$ cat src/rtl/fault_injector_pkg.sv
// fault_injector_pkg: shared state encodings, defaults and control-register map for the fault injector
package fault_injector_pkg;

    typedef enum logic [2:0] {
        FI_IDLE  = 3'd0,
        FI_ARMED = 3'd1,
        FI_STALL = 3'd2,
        FI_READ  = 3'd3,
        FI_WRITE = 3'd4,
        FI_DONE  = 3'd5
    } fi_state_e;

    localparam int FI_INJ_CNT_WIDTH = 8;

    // Offsets inside soc_control's CTRL sub-range used to program the injector
    localparam logic [3:0] FI_CTRL_ADDR_REG    = 4'h0;
    localparam logic [3:0] FI_CTRL_ADDR_MASK   = 4'h1;
    localparam logic [3:0] FI_CTRL_ADDR_DELAY  = 4'h2;
    localparam logic [3:0] FI_CTRL_ADDR_CMD    = 4'h3;
    localparam logic [3:0] FI_CTRL_ADDR_STATUS = 4'h4;
    localparam logic [3:0] FI_CTRL_ADDR_ORIG   = 4'h5;
    localparam logic [3:0] FI_CTRL_ADDR_COUNT  = 4'h6;

endpackage

$ cat src/rtl/fault_injector_delay_counter.sv
// fault_injector_delay_counter: loadable down-counter that stops at zero
module fault_injector_delay_counter #(
    parameter int W = 32
) (
    input  logic         CLK,
    input  logic         RSTn,
    input  logic         load_i,
    input  logic [W-1:0] load_val_i,
    input  logic         dec_i,
    output logic         zero_o
);

    logic [W-1:0] cnt_q;

    assign zero_o = cnt_q == '0;

    always_ff @(posedge CLK or negedge RSTn) begin
        if (!RSTn)
            cnt_q <= '0;
        else if (load_i)
            cnt_q <= load_val_i;
        else if (dec_i && !zero_o)
            cnt_q <= cnt_q - W'(1);
    end

endmodule

$ cat src/rtl/fault_injector.sv
// fault_injector: register-file pass-through that performs a delayed, atomic read-XOR-write
// of one register while holding the CPU stalled.
module fault_injector
    import fault_injector_pkg::*;
#(
    parameter int DATA_WIDTH     = 32,
    parameter int REG_ADDR_WIDTH = 5,
    parameter int CNT_WIDTH      = 32,
    parameter int INJ_CNT_WIDTH  = FI_INJ_CNT_WIDTH
) (
    input  logic                      CLK,
    input  logic                      RSTn,
    input  logic                      cfg_valid,
    output logic                      cfg_ready,
    input  logic [REG_ADDR_WIDTH-1:0] cfg_reg,
    input  logic [DATA_WIDTH-1:0]     cfg_mask,
    input  logic [CNT_WIDTH-1:0]      cfg_delay,
    input  logic                      cfg_cancel,
    input  logic                      cpu_stalled,
    output logic                      fi_stall_req,
    input  logic [REG_ADDR_WIDTH-1:0] ctrl_addr,
    input  logic                      ctrl_we,
    input  logic [DATA_WIDTH-1:0]     ctrl_wdata,
    output logic [DATA_WIDTH-1:0]     ctrl_rdata,
    output logic [REG_ADDR_WIDTH-1:0] rf_addr,
    output logic                      rf_we,
    output logic [DATA_WIDTH-1:0]     rf_wdata,
    input  logic [DATA_WIDTH-1:0]     rf_rdata,
    output logic                      fi_armed,
    output logic                      fi_done,
    output logic                      fi_cfg_err,
    output logic                      fi_conflict,
    output logic [DATA_WIDTH-1:0]     fi_orig,
    output logic [INJ_CNT_WIDTH-1:0]  fi_inj_count
);

    fi_state_e                 state_q;
    logic [REG_ADDR_WIDTH-1:0] target_q;
    logic [DATA_WIDTH-1:0]     mask_q, orig_q;
    logic [INJ_CNT_WIDTH-1:0]  inj_cnt_q;
    logic                      cfg_err_q, conflict_q;
    logic                      ready_q, armed_q, stall_q, done_q;
    logic                      own, accept, cnt_dec, cnt_zero;

    assign own     = state_q inside {FI_STALL, FI_READ, FI_WRITE};
    assign accept  = state_q == FI_IDLE && cfg_valid && |cfg_reg;
    assign cnt_dec = state_q == FI_ARMED && !cfg_cancel && !cpu_stalled;

    fault_injector_delay_counter #(.W(CNT_WIDTH)) u_delay (
        .CLK        (CLK),
        .RSTn       (RSTn),
        .load_i     (accept),
        .load_val_i (cfg_delay),
        .dec_i      (cnt_dec),
        .zero_o     (cnt_zero)
    );

    // rf_we during ownership comes from state alone, so a reset can never leave a partial write
    assign rf_addr    = own ? target_q : ctrl_addr;
    assign rf_we      = own ? state_q == FI_WRITE : ctrl_we;
    assign rf_wdata   = own ? orig_q ^ mask_q : ctrl_wdata;
    assign ctrl_rdata = own ? '0 : rf_rdata;

    assign cfg_ready    = ready_q;
    assign fi_armed     = armed_q;
    assign fi_stall_req = stall_q;
    assign fi_done      = done_q;
    assign fi_cfg_err   = cfg_err_q;
    assign fi_conflict  = conflict_q;
    assign fi_orig      = orig_q;
    assign fi_inj_count = inj_cnt_q;

    always_ff @(posedge CLK or negedge RSTn) begin
        if (!RSTn) begin
            state_q    <= FI_IDLE;
            target_q   <= '0;
            mask_q     <= '0;
            orig_q     <= '0;
            inj_cnt_q  <= '0;
            cfg_err_q  <= 1'b0;
            conflict_q <= 1'b0;
            ready_q    <= 1'b1;
            armed_q    <= 1'b0;
            stall_q    <= 1'b0;
            done_q     <= 1'b0;
        end else begin
            ready_q <= 1'b0;
            armed_q <= 1'b0;
            stall_q <= 1'b0;
            done_q  <= 1'b0;
            if (own && ctrl_we)
                conflict_q <= 1'b1;
            case (state_q)
                FI_IDLE: begin
                    if (accept) begin
                        target_q   <= cfg_reg;
                        mask_q     <= cfg_mask;
                        cfg_err_q  <= 1'b0;
                        conflict_q <= 1'b0;
                        armed_q    <= 1'b1;
                        state_q    <= FI_ARMED;
                    end else begin
                        ready_q <= 1'b1;
                        if (cfg_valid)
                            cfg_err_q <= 1'b1;
                    end
                end
                FI_ARMED: begin
                    if (cfg_cancel) begin
                        ready_q <= 1'b1;
                        state_q <= FI_IDLE;
                    end else if (cnt_zero) begin
                        stall_q <= 1'b1;
                        state_q <= FI_STALL;
                    end else begin
                        armed_q <= 1'b1;
                    end
                end
                FI_STALL: begin
                    stall_q <= 1'b1;
                    state_q <= FI_READ;
                end
                FI_READ: begin
                    orig_q  <= rf_rdata;
                    stall_q <= 1'b1;
                    state_q <= FI_WRITE;
                end
                FI_WRITE: begin
                    if (~&inj_cnt_q)
                        inj_cnt_q <= inj_cnt_q + INJ_CNT_WIDTH'(1);
                    done_q  <= 1'b1;
                    state_q <= FI_DONE;
                end
                default: begin
                    ready_q <= 1'b1;
                    state_q <= FI_IDLE;
                end
            endcase
        end
    end

endmodule
$ cat config.mk
export PLATFORM = asap7
export DESIGN_NAME = fault_injector
export DESIGN_NICKNAME = d
export VERILOG_FILES = /design/src/rtl/fault_injector_pkg.sv /design/src/rtl/fault_injector_delay_counter.sv /design/src/rtl/fault_injector.sv
export SDC_FILE = /design/constraint.sdc
export NUM_CORES = 1
export LEC_CHECK = 0
export ABC_AREA = 1
export BUFFER_PORTS_ARGS = -buffer_cell BUFx2_ASAP7_75t_R
export CAP_MARGIN = 20
export CORE_MARGIN = 2
export CORE_UTILIZATION = 47
export CORNER = TC
export CTS_BUF_LIST = BUFx8_ASAP7_75t_R
export DETAILED_ROUTE_END_ITERATION = 10
export HOLD_SLACK_MARGIN = 15.0
export PLACE_DENSITY = 0.72
export SLEW_MARGIN = 20
export SYNTH_ARGS = -nofsm -noshare
export SYNTH_HDL_FRONTEND = slang
export SYNTH_HIERARCHICAL = 1
export SYNTH_MINIMUM_KEEP_SIZE = 0
export SYNTH_SLANG_ARGS = --single-unit
$ cat constraint.sdc
# times in ps, capacitances in fF
create_clock -name CLK -period 600 [get_ports CLK]
set_input_delay 30 -clock CLK [delete_from_list [all_inputs] [get_ports CLK]]
set_output_delay 30 -clock CLK [all_outputs]
set_load 5 [all_outputs]
==> out/qor.yml, run 1 <==
cts:
  post-cts-setup-buffers: 0
  insertion_delay_ps: 63
  cts_htree_levels: 4
  cts-root-buf: "BUFx8"
  cts_tree: "built"
  clk_pin_slew_ps: 16
  cts_sinks: 118
  clockBufferDepth: 2
  cts_buffers: 17
placed_design:
  port_buffers: 259
  dp_hpwl_um: 2370
  place.gp.congestion: 0.559
worst_setup_path:
  crit_required_ps: 570
  crit_type: "reg2out"
  cp-start-kind: "flop"
  worstPathArrival_ps: 428
  path_max_fanout: 74
  r2r_cells: 9
  endpoint_kind: "primary output"
pwr:
  ir_drop_mv: 5.06
  internal_power_w: 0.000989
  clockPowerShare_pct: 11.6
  power_frac_seq_pct: 26.1
  p_sw_w: 0.000846
  power_density_nw_per_um2: 11800
  total_power_w: 0.00184
  p_leak_nw: 112
  p_comb_share_pct: 62.2
  p_sw_share_pct: 46.1
grt:
  track_usage_pct: 9.58
  grt_pass1_wl_um: 4750
  grt_max_degree: 76
  grt_pass1_vias: 8731
  grt_overflow: 0
floorplan:
  die_y_um: 19.6
  rows: 57
  die-area_um2: 385
  dieWidth_um: 19.6
  coreArea_um2: 239
  start_util_pct: 47.9
  io_pins: 260
layout:
  drive_gt1_share_pct: 47.3
  syn_to_final_growth_pct: 35.4
  antenna_cells: 0
  nets: 1524
  fillers: 1365
sta:
  setup_viol: 0
  timing.final.crit_share_pct: 76.4
  rsz0062_at_grt: "false"
  tns_ps: 0
  max_slew_margin_pct: 24.5
  fmaxAchievable_mhz: 2180
  hold_viol_final: 0
  period_minus_slack_ps: 458
  tightest_slew_ps: 242
  slew_viol_final: 0
  whs_ps: 18.3
  fin_skew_ps: 5.63
synthesis:
  synth_area_leaders: "DFFASRHQNx1 (39%), NAND2x1 (9.1%), XOR2x2 (7.8%)"
  synthCells: 866
  ys.flop_type: "DFFASRHQNx1"
  synthTopCellsByCount: "NAND2x1 (119), DFFASRHQNx1 (118), AND2x2 (94)"
  ys_warn_count: 33
  yosysMostFrequentCell: "NAND2x1"
  yosysSeqAreaShare_pct: 39.0
  synth_top_area_share_pct: 39.0
  netlist_area_um2: 115
  yosysTopAreaCell: "DFFASRHQNx1"
  syn_avg_cell_area_um2: 0.132
  async_reset_ff_share_pct: 100
  ys_ff_latch: 118
  synth.distinct_cells: 28
routing:
  drc_errors: 0
  vias_per_cell: 6.32
  wl_um: 3110
  ant_nets: 0
  vias: 9524
  post_drt_wl_per_cell_um: 2.06
  first_iter_violations: 116
  dr.pass1.iters: 3
run:
  cap_viol_max_count: 0
hold_path:
  min_path_type: "in2reg"
  holdPathStages: 5
run_status:
  status: "complete, no violations"
-- cells by family (layout without fill, tap and decap cells) --
logic type             Yosys count  after routing  synth area share (%)
XOR/XNOR                        60             60                  8.39
flip-flops                     118            118                  39.0
buffers and inverters          131            542                  6.42
AO/OA/AOI/OAI                  199            199                  17.6
AND/OR/NAND/NOR                356            356                  28.5
other                            2            118                0.0763
-- path summary, 6_finish.rpt --
kind	start	end	slack, ps
worst min register to register	target_q[1]	target_q[1]	59
max in group asynchronous	RSTn	fi_inj_count[4]	497
worst max register to register	state_q[1]	u_delay/cnt_q[17]	144
worst max-delay path	state_q[1]	rf_addr[1]	142
min in group asynchronous	RSTn	cfg_ready	29
worst min-delay path	cfg_delay[20]	u_delay/cnt_q[20]	18
-- cell usage in the layout, fill, tap and decap left out --
| master | netlist | layout |
|---|---|---|
| INVx5 | 0 | 1 |
| AND5x1 | 1 | 1 |
| NOR2x1 | 68 | 68 |
| OR3x1 | 8 | 8 |
| BUFx8 | 0 | 19 |
| NAND2x1 | 119 | 119 |
| BUFx6f | 6 | 2 |
| OR2x2 | 2 | 2 |
| BUFx16f | 0 | 2 |
| AND4x1 | 3 | 3 |
| DFFASRHQNx1 | 118 | 118 |
| AND3x1 | 38 | 38 |
| AOI211x1 | 2 | 2 |
| NAND2x2 | 7 | 7 |
| NOR3x1 | 1 | 1 |
| XNOR2x2 | 4 | 4 |
| INVx4 | 0 | 5 |
| BUFx3 | 2 | 9 |
| INVx3 | 0 | 2 |
| NOR2x2 | 5 | 5 |
| AND2x2 | 94 | 94 |
| INVx1 | 92 | 93 |
| OAI22x1 | 1 | 1 |
| OAI21x1 | 33 | 33 |
| TIEHIx1 | 2 | 118 |
| AO21x1 | 88 | 88 |
| NAND3x1 | 10 | 10 |
| INVx6 | 0 | 1 |
| BUFx2 | 29 | 404 |
| AOI21x1 | 33 | 33 |
| XOR2x2 | 56 | 56 |
| INVx2 | 1 | 4 |
| OA21x2 | 42 | 42 |
-- per-layer routing --
metal	GRT usage, %	wire length [um]	share of wire, %	vias up
M6	0	0	0	2
M4	3.04	341	11	156
M7	0	0	0	-
M5	4.07	229	7.4	2
M2	22.2	1180	38	5065
M1	-	-	-	3654
M3	17.8	1360	44	645
-- what timing repair did --
action,in CTS,in global routing
gates resized for setup,0,0
setup endpoints to repair,0,0
endpoints found under the hold margin,139,0
hold buffers,146,0
-- flip-flops by register name, indices dropped and copies added (netlist names) --
register,flops
cfg_ready,1
fi_armed,1
fi_cfg_err,1
fi_conflict,1
fi_done,1
fi_inj_count,8
fi_orig,32
fi_stall_req,1
mask_q,32
state_q,3
target_q,5
u_delay/cnt_q,32
-- metrics by stage --
step	area, um^2	cells	utilization [%]	setup WS (ps)
2_1_floorplan	120	982	-	241
3_3_place_gp	139	1325	58.3	152
3_5_place_dp	139	1325	58.3	143
4_1_cts	154	1503	64.5	142
5_1_grt	155	1507	64.9	125
6_report	155	1507	64.9	142
-- power by group through the flow --
stage | sequential (W) | clock (W) | combinational (W)
floorplan | 0.000472 | 0 | 0.000925
global placement | 0.000484 | 0 | 0.00111
detailed placement | 0.000485 | 0 | 0.00111
CTS | 0.000480 | 0.000217 | 0.00113
global route | 0.000487 | 0.000225 | 0.00119
finish | 0.000480 | 0.000213 | 0.00114
-- area by class of cell --
cell class                 count  area, um^2  area share [%]
multi-input combinational    615        62.5            40.2
tap                          114        3.32            2.14
clock inverter                13        1.01           0.648
inverter                      93        4.10            2.64
sequential                   118        44.7            28.8
tie                          118        5.16            3.32
timing repair buffer         417        31.2            20.1
clock buffer                  19        3.32            2.14
-- worst max-delay path, cell delays in order, from the launching register on --
cell and delay, ps:
DFFASRHQNx1 80, NAND2x2 28, NOR2x2 32, NOR2x2 17, BUFx3 65, NOR2x1 38
AO21x1 29, BUFx2 29
Note: power is estimated with default switching activity, not from simulation.
==> run 2, diff against run 1 <==
--- a/config.mk
+++ b/config.mk
@@ -14,7 +14,7 @@
 export CTS_BUF_LIST = BUFx8_ASAP7_75t_R
 export DETAILED_ROUTE_END_ITERATION = 10
 export HOLD_SLACK_MARGIN = 15.0
-export PLACE_DENSITY = 0.72
+export PLACE_DENSITY = 0.75
 export SLEW_MARGIN = 20
 export SYNTH_ARGS = -nofsm -noshare
 export SYNTH_HDL_FRONTEND = slang
==> constraint.sdc (replaced) <==
# times in ps, capacitances in fF
create_clock -name CLK -period 410 [get_ports CLK]
set_input_delay 20.5 -clock CLK [delete_from_list [all_inputs] [get_ports CLK]]
set_output_delay 20.5 -clock CLK [all_outputs]
set_load 5 [all_outputs]
==> out/qor.yml, run 2 (same netlist as run 1, synthesis figures left out) <==
run:
  cap_viol_max_count: 0  # unchanged
cts:
  clockBufferDepth: 2  # unchanged
  cts_htree_levels: 4  # unchanged
  clk_pin_slew_ps: 16  # about the same
  post-cts-setup-buffers: 0  # unchanged
  cts_tree: "built"
  insertion_delay_ps: 63  # about the same
  cts-root-buf: "BUFx8"
  cts_buffers: 17  # unchanged
  hold_buffers: 231  # +58%
  ctsResizeCount: 0  # unchanged
  cts_sinks: 118  # unchanged
sta:
  fin_skew_ps: 4.93  # -0.695 ps
  tns_ps: 0  # unchanged
  rsz0062_at_grt: "false"
  timing.final.crit_share_pct: 95.6
  max_slew_margin_pct: 29.1  # +4.6 points
  fin_ws_ps: 17.9  # -124 ps
  slew_viol_final: 0  # unchanged
  fmaxAchievable_mhz: 2550
  tightest_slew_ps: 227  # -14.9 ps
  period_minus_slack_ps: 392
  hold_viol_final: 0  # unchanged
  setup_viol: 0  # unchanged
layout:
  fillers: 1283  # -6.0%
  syn_to_final_growth_pct: 41.8
  nets: 1618  # +6.2%
  final_cell_mix: "BUFx2 (493), NAND2x1 (119), DFFASRHQNx1 (118), TIEHIx1 (118), AND2x2 (94)"
  antenna_cells: 0  # unchanged
  final_common_cell: "BUFx2"
  drive_gt1_share_pct: 50.7  # +3.4 points
grt:
  grt_max_degree: 76  # unchanged
  track_usage_pct: 10.1  # +0.52 points
  grt_pass1_wl_um: 5040  # +6.1%
  grt_overflow: 0  # unchanged
  grt_pass1_vias: 9261  # +6.1%
worst_setup_path:
  r2r_cells: 10  # +1
  reg2reg_slack_ps: 42  # -102 ps
  critPathSlowestCell: "DFFASRHQNx1"
  path_max_fanout: 40  # -46%
  cp-start-kind: "flop"
  cp_num_cells: 7  # unchanged
  cp_cell_sequence: "NAND2x2, NOR2x2, NOR2x2, BUFx3, NOR2x1, AO21x1, BUFx2"
  endpoint_kind: "primary output"
  cp_common_cell: "NOR2x2"
  worstPathArrival_ps: 372  # -57 ps
  crit_required_ps: 390  # -180 ps
  critPathBufInv: 2  # unchanged
  max_stage_delay_ps: 81  # about the same
  path_delay_family: "simple AND/OR/NAND/NOR gates"
  crit_type: "reg2out"
run_status:
  status: "complete, no violations"
hold_path:
  min_path_type: "in2reg"
  holdPathStages: 4  # -1
routing:
  ant_nets: 0  # unchanged
  vias: 10100  # +6.3%
  first_iter_violations: 194  # +67%
  dr.pass1.iters: 4  # +1
  vias_per_cell: 6.32  # about the same
  post_drt_wl_per_cell_um: 2.06  # -0.30%
  wl_um: 3290  # +5.9%
  drc_errors: 0  # unchanged
placed_design:
  port_buffers: 259  # unchanged
  pre_cts_ws_ps: 49.7  # -93.4 ps
  place.gp.congestion: 0.579  # +3.7%
  dp_hpwl_um: 2400  # +1.1%
floorplan:
  dieWidth_um: 19.6  # unchanged
  io_pins: 260  # unchanged
  die_y_um: 19.6  # unchanged
  start_util_pct: 47.9  # unchanged
  coreArea_um2: 239  # unchanged
  die-area_um2: 385  # unchanged
  rows: 57  # unchanged
pwr:
  power_density_nw_per_um2: 16900  # +43%
  ir_drop_mv: 9.74  # +92%
  p_leak_nw: 119  # +6.1%
-- run 2: area by class of cell --
type | instances | area, um^2 | area share (%)
Multi-Input combinational cell | 615 | 62.5 | 38.4
Sequential cell | 118 | 44.7 | 27.5
Timing Repair Buffer | 511 | 38.2 | 23.5
Tie cell | 118 | 5.16 | 3.17
Inverter | 93 | 4.10 | 2.52
Tap cell | 114 | 3.32 | 2.04
Clock buffer | 17 | 2.97 | 1.83
Clock inverter | 15 | 1.69 | 1.04
-- run 2: where the power goes --
part	internal (W)	switching, W	leakage, nW
registers	0.000551	0.000152	20.4
logic	0.000767	0.000964	93.0
clock network	0.000157	0.000154	5.52
total	0.00148	0.00127	119
-- run 2: worst register-to-register path, stage delays in order (launching register included) --
cell,delay [ps]
DFFASRHQNx1,81
NAND2x2,29
NOR2x1,18
AND2x2,29
NAND2x2,14
INVx2,11
BUFx6f,32
AOI21x1,38
BUFx3,51
NOR2x1,30
AOI21x1,16
-- run 2: metrics by stage --
step	util [%]	instances	hold slack [ps]	instance area, um^2	power [W]
finish	68.0	1601	17.8	163	0.00275
global route	68.0	1601	15.1	163	0.00284
CTS	67.6	1595	15.1	162	0.00273
detailed placement	58.6	1332	45.4	140	0.00235
global placement	58.6	1332	44.7	140	0.00233
floorplan	-	982	-6.17	120	0.00204
-- run 2: worst paths after layout --
check | startpoint | endpoint
setup / recovery | state_q[1] | rf_addr[0]
hold / removal | cfg_mask[19] | mask_q[19]
setup reg to reg | state_q[1] | u_delay/cnt_q[2]
hold reg to reg | target_q[1] | target_q[1]
max in group asynchronous | RSTn | fi_inj_count[4]
min in group asynchronous | RSTn | cfg_ready
-- run 2: metal layers --
metal	global-route usage [%]	routed length (um)
M6	0	0
M2	23.0	1180
M4	2.93	377
M7	0	0
M3	19.9	1540
M5	3.58	194
==> run 3, diff against run 2 <==
--- a/config.mk
+++ b/config.mk
@@ -8,13 +8,15 @@
 export ABC_AREA = 1
 export BUFFER_PORTS_ARGS = -buffer_cell BUFx2_ASAP7_75t_R
 export CAP_MARGIN = 20
+export CELL_PAD_IN_SITES_DETAIL_PLACEMENT = 1
+export CELL_PAD_IN_SITES_GLOBAL_PLACEMENT = 1
 export CORE_MARGIN = 2
-export CORE_UTILIZATION = 47
+export CORE_UTILIZATION = 38
 export CORNER = TC
 export CTS_BUF_LIST = BUFx8_ASAP7_75t_R
 export DETAILED_ROUTE_END_ITERATION = 10
 export HOLD_SLACK_MARGIN = 15.0
-export PLACE_DENSITY = 0.75
+export PLACE_DENSITY = 0.78
 export SLEW_MARGIN = 20
 export SYNTH_ARGS = -nofsm -noshare
 export SYNTH_HDL_FRONTEND = slang
==> out/qor.yml, run 3 (same netlist as run 1, synthesis figures left out) <==
layout:
  drive_gt1_share_pct: 50.8  # +0.13 points
  fillers: 2284  # +78%
  antenna_cells: 0  # unchanged
  nets: 1624  # +0.37%
  syn_to_final_growth_pct: 42.1
  final_cell_mix: "BUFx2 (498), NAND2x1 (119), DFFASRHQNx1 (118), TIEHIx1 (118), AND2x2 (94)"
  final_common_cell: "BUFx2"
  instances_no_fill: 1617  # +1.0%
placed_design:
  dp_hpwl_um: 2670  # +11%
  port_buffers: 259  # unchanged
  dp.cells: 1345  # +0.98%
  place.gp.congestion: 0.579  # about the same
cts:
  cts_buffers: 17  # unchanged
  cts-root-buf: "BUFx8"
  cts_htree_levels: 4  # unchanged
  clk_pin_slew_ps: 14  # -2 ps
  cts_sinks: 118  # unchanged
  cts_tree: "built"
  hold_buffers: 236  # +2.2%
  insertion_delay_ps: 63  # about the same
  post-cts-setup-buffers: 0  # unchanged
  ctsResizeCount: 0  # unchanged
  clockBufferDepth: 2  # unchanged
worst_setup_path:
  max_stage_delay_ps: 80  # about the same
  crit_type: "reg2out"
  path_max_fanout: 42  # +5.0%
  critPathSlowestCell: "DFFASRHQNx1"
  worstPathArrival_ps: 361  # -10 ps
  r2r_cells: 9  # -1
  cp_common_cell: "NOR2x2"
  crit_required_ps: 390  # about the same
  cp-start-kind: "flop"
  cp_cell_sequence: "NAND2x2, NOR2x2, NOR2x2, BUFx6f, AND2x2, AO21x1, BUFx2"
  endpoint_kind: "primary output"
grt:
  grt_pass1_wl_um: 5780  # +15%
  grt_pass1_vias: 9989  # +7.9%
  track_usage_pct: 10.0  # -0.065 points
  grt_overflow: 0  # unchanged
  grt_max_degree: 76  # unchanged
routing:
  drc_errors: 0  # unchanged
  post_drt_wl_per_cell_um: 2.41  # +17%
  wl_um: 3890  # +18%
  first_iter_violations: 214  # +10%
  ant_nets: 0  # unchanged
  dr.pass1.iters: 4  # unchanged
  vias_per_cell: 6.37  # +0.73%
  vias: 10300  # +1.7%
floorplan:
  coreArea_um2: 294  # +23%
  dieWidth_um: 21.4  # +8.9%
  io_pins: 260  # unchanged
  die_y_um: 21.4  # +8.9%
  rows: 63  # +11%
  start_util_pct: 39.0  # -8.9 points
  die-area_um2: 457  # +19%
pwr:
  power_density_nw_per_um2: 17000  # +0.67%
  p_leak_nw: 120  # +0.57%
  ir_drop_mv: 6.08  # -38%
sta:
  rsz0062_at_grt: "false"
  max_slew_margin_pct: 32.8  # +3.6 points
  period_minus_slack_ps: 382  # -10.3 ps
  timing.final.crit_share_pct: 93.1  # -2.5 points
  tns_ps: 0  # unchanged
  slew_viol_final: 0  # unchanged
  fmaxAchievable_mhz: 2620  # +2.7%
  setup_viol: 0  # unchanged
  hold_viol_final: 0  # unchanged
  tightest_slew_ps: 215  # -11.7 ps
  fin_skew_ps: 4.37  # -0.562 ps
run:
  cap_viol_max_count: 0  # unchanged
run_status:
  status: "complete, no violations"
hold_path:
  holdPathStages: 4  # unchanged
  min_path_type: "in2reg"
run 3: changes by cell type in the layout (fill, tap and decap cells not counted), sizes merged:
| cell | delta |
|---|---|
| INV | -1 |
| BUF | +7 |
| CKINVDC | -2 |
run 3: through the flow:
stage	hold slack [ps]	util (%)	cell area (um^2)	setup WS [ps]	total power (W)
finish	18.7	55.4	163	28.2	0.00277
detailed placement	44.9	47.9	141	45.8	0.00237
global route	15.1	55.4	163	12.4	0.00287
global placement	44.7	47.9	141	57.5	0.00235
floorplan	-6.17	-	120	50.6	0.00204
CTS	15.1	55.1	162	29.2	0.00275
run 3: where the power goes:
| group | total [W] | internal [W] | switching, W | leakage (nW) |
|---|---|---|---|---|
| Combinational | 0.00177 | 0.000780 | 0.000987 | 94.2 |
| Clock | 0.000294 | 0.000157 | 0.000138 | 5.04 |
| Sequential | 0.000708 | 0.000552 | 0.000156 | 20.4 |
| Total | 0.00277 | 0.00149 | 0.00128 | 120 |
run 3: worst paths after layout:
path                                   from                end  slack, ps
max                              state_q[1]       rf_wdata[24]         28
min                            cfg_mask[31]         mask_q[31]         19
max reg2reg                u_delay/cnt_q[3]  u_delay/cnt_q[18]         33
min reg2reg                     target_q[1]        target_q[1]         61
max in group asynchronous              RSTn        fi_orig[17]        266
min in group asynchronous              RSTn          cfg_ready         20
run 3: worst max-delay path: cells and delay by family, from the launching register on:
family,cells,cell delay [ps]
and+or+nand+nor,4,118
DFF,1,80
buffers and inverters,2,63
AOI/OAI and AO/OA,1,19
run 3: area by class of cell:
cell class                 count  area, um^2  share of cell area [%]
clock inverter                12       0.773                   0.474
timing repair buffer         517        38.8                    23.8
tap                          126        3.67                    2.25
tie                          118        5.16                    3.17
sequential                   118        44.7                    27.5
multi-input combinational    615        62.5                    38.4
inverter                      93        4.10                    2.51
clock buffer                  18        3.15                    1.93
run 3: routing by layer:
layer | GRT usage [%] | vias to the layer above | wire length (um)
M1 | - | 3852 | -
M2 | 20.8 | 5651 | 1380
M3 | 21.3 | 629 | 1920
M4 | 3.44 | 169 | 379
M5 | 3.04 | 0 | 212
M6 | 0 | 0 | 0
M7 | 0 | - | 0
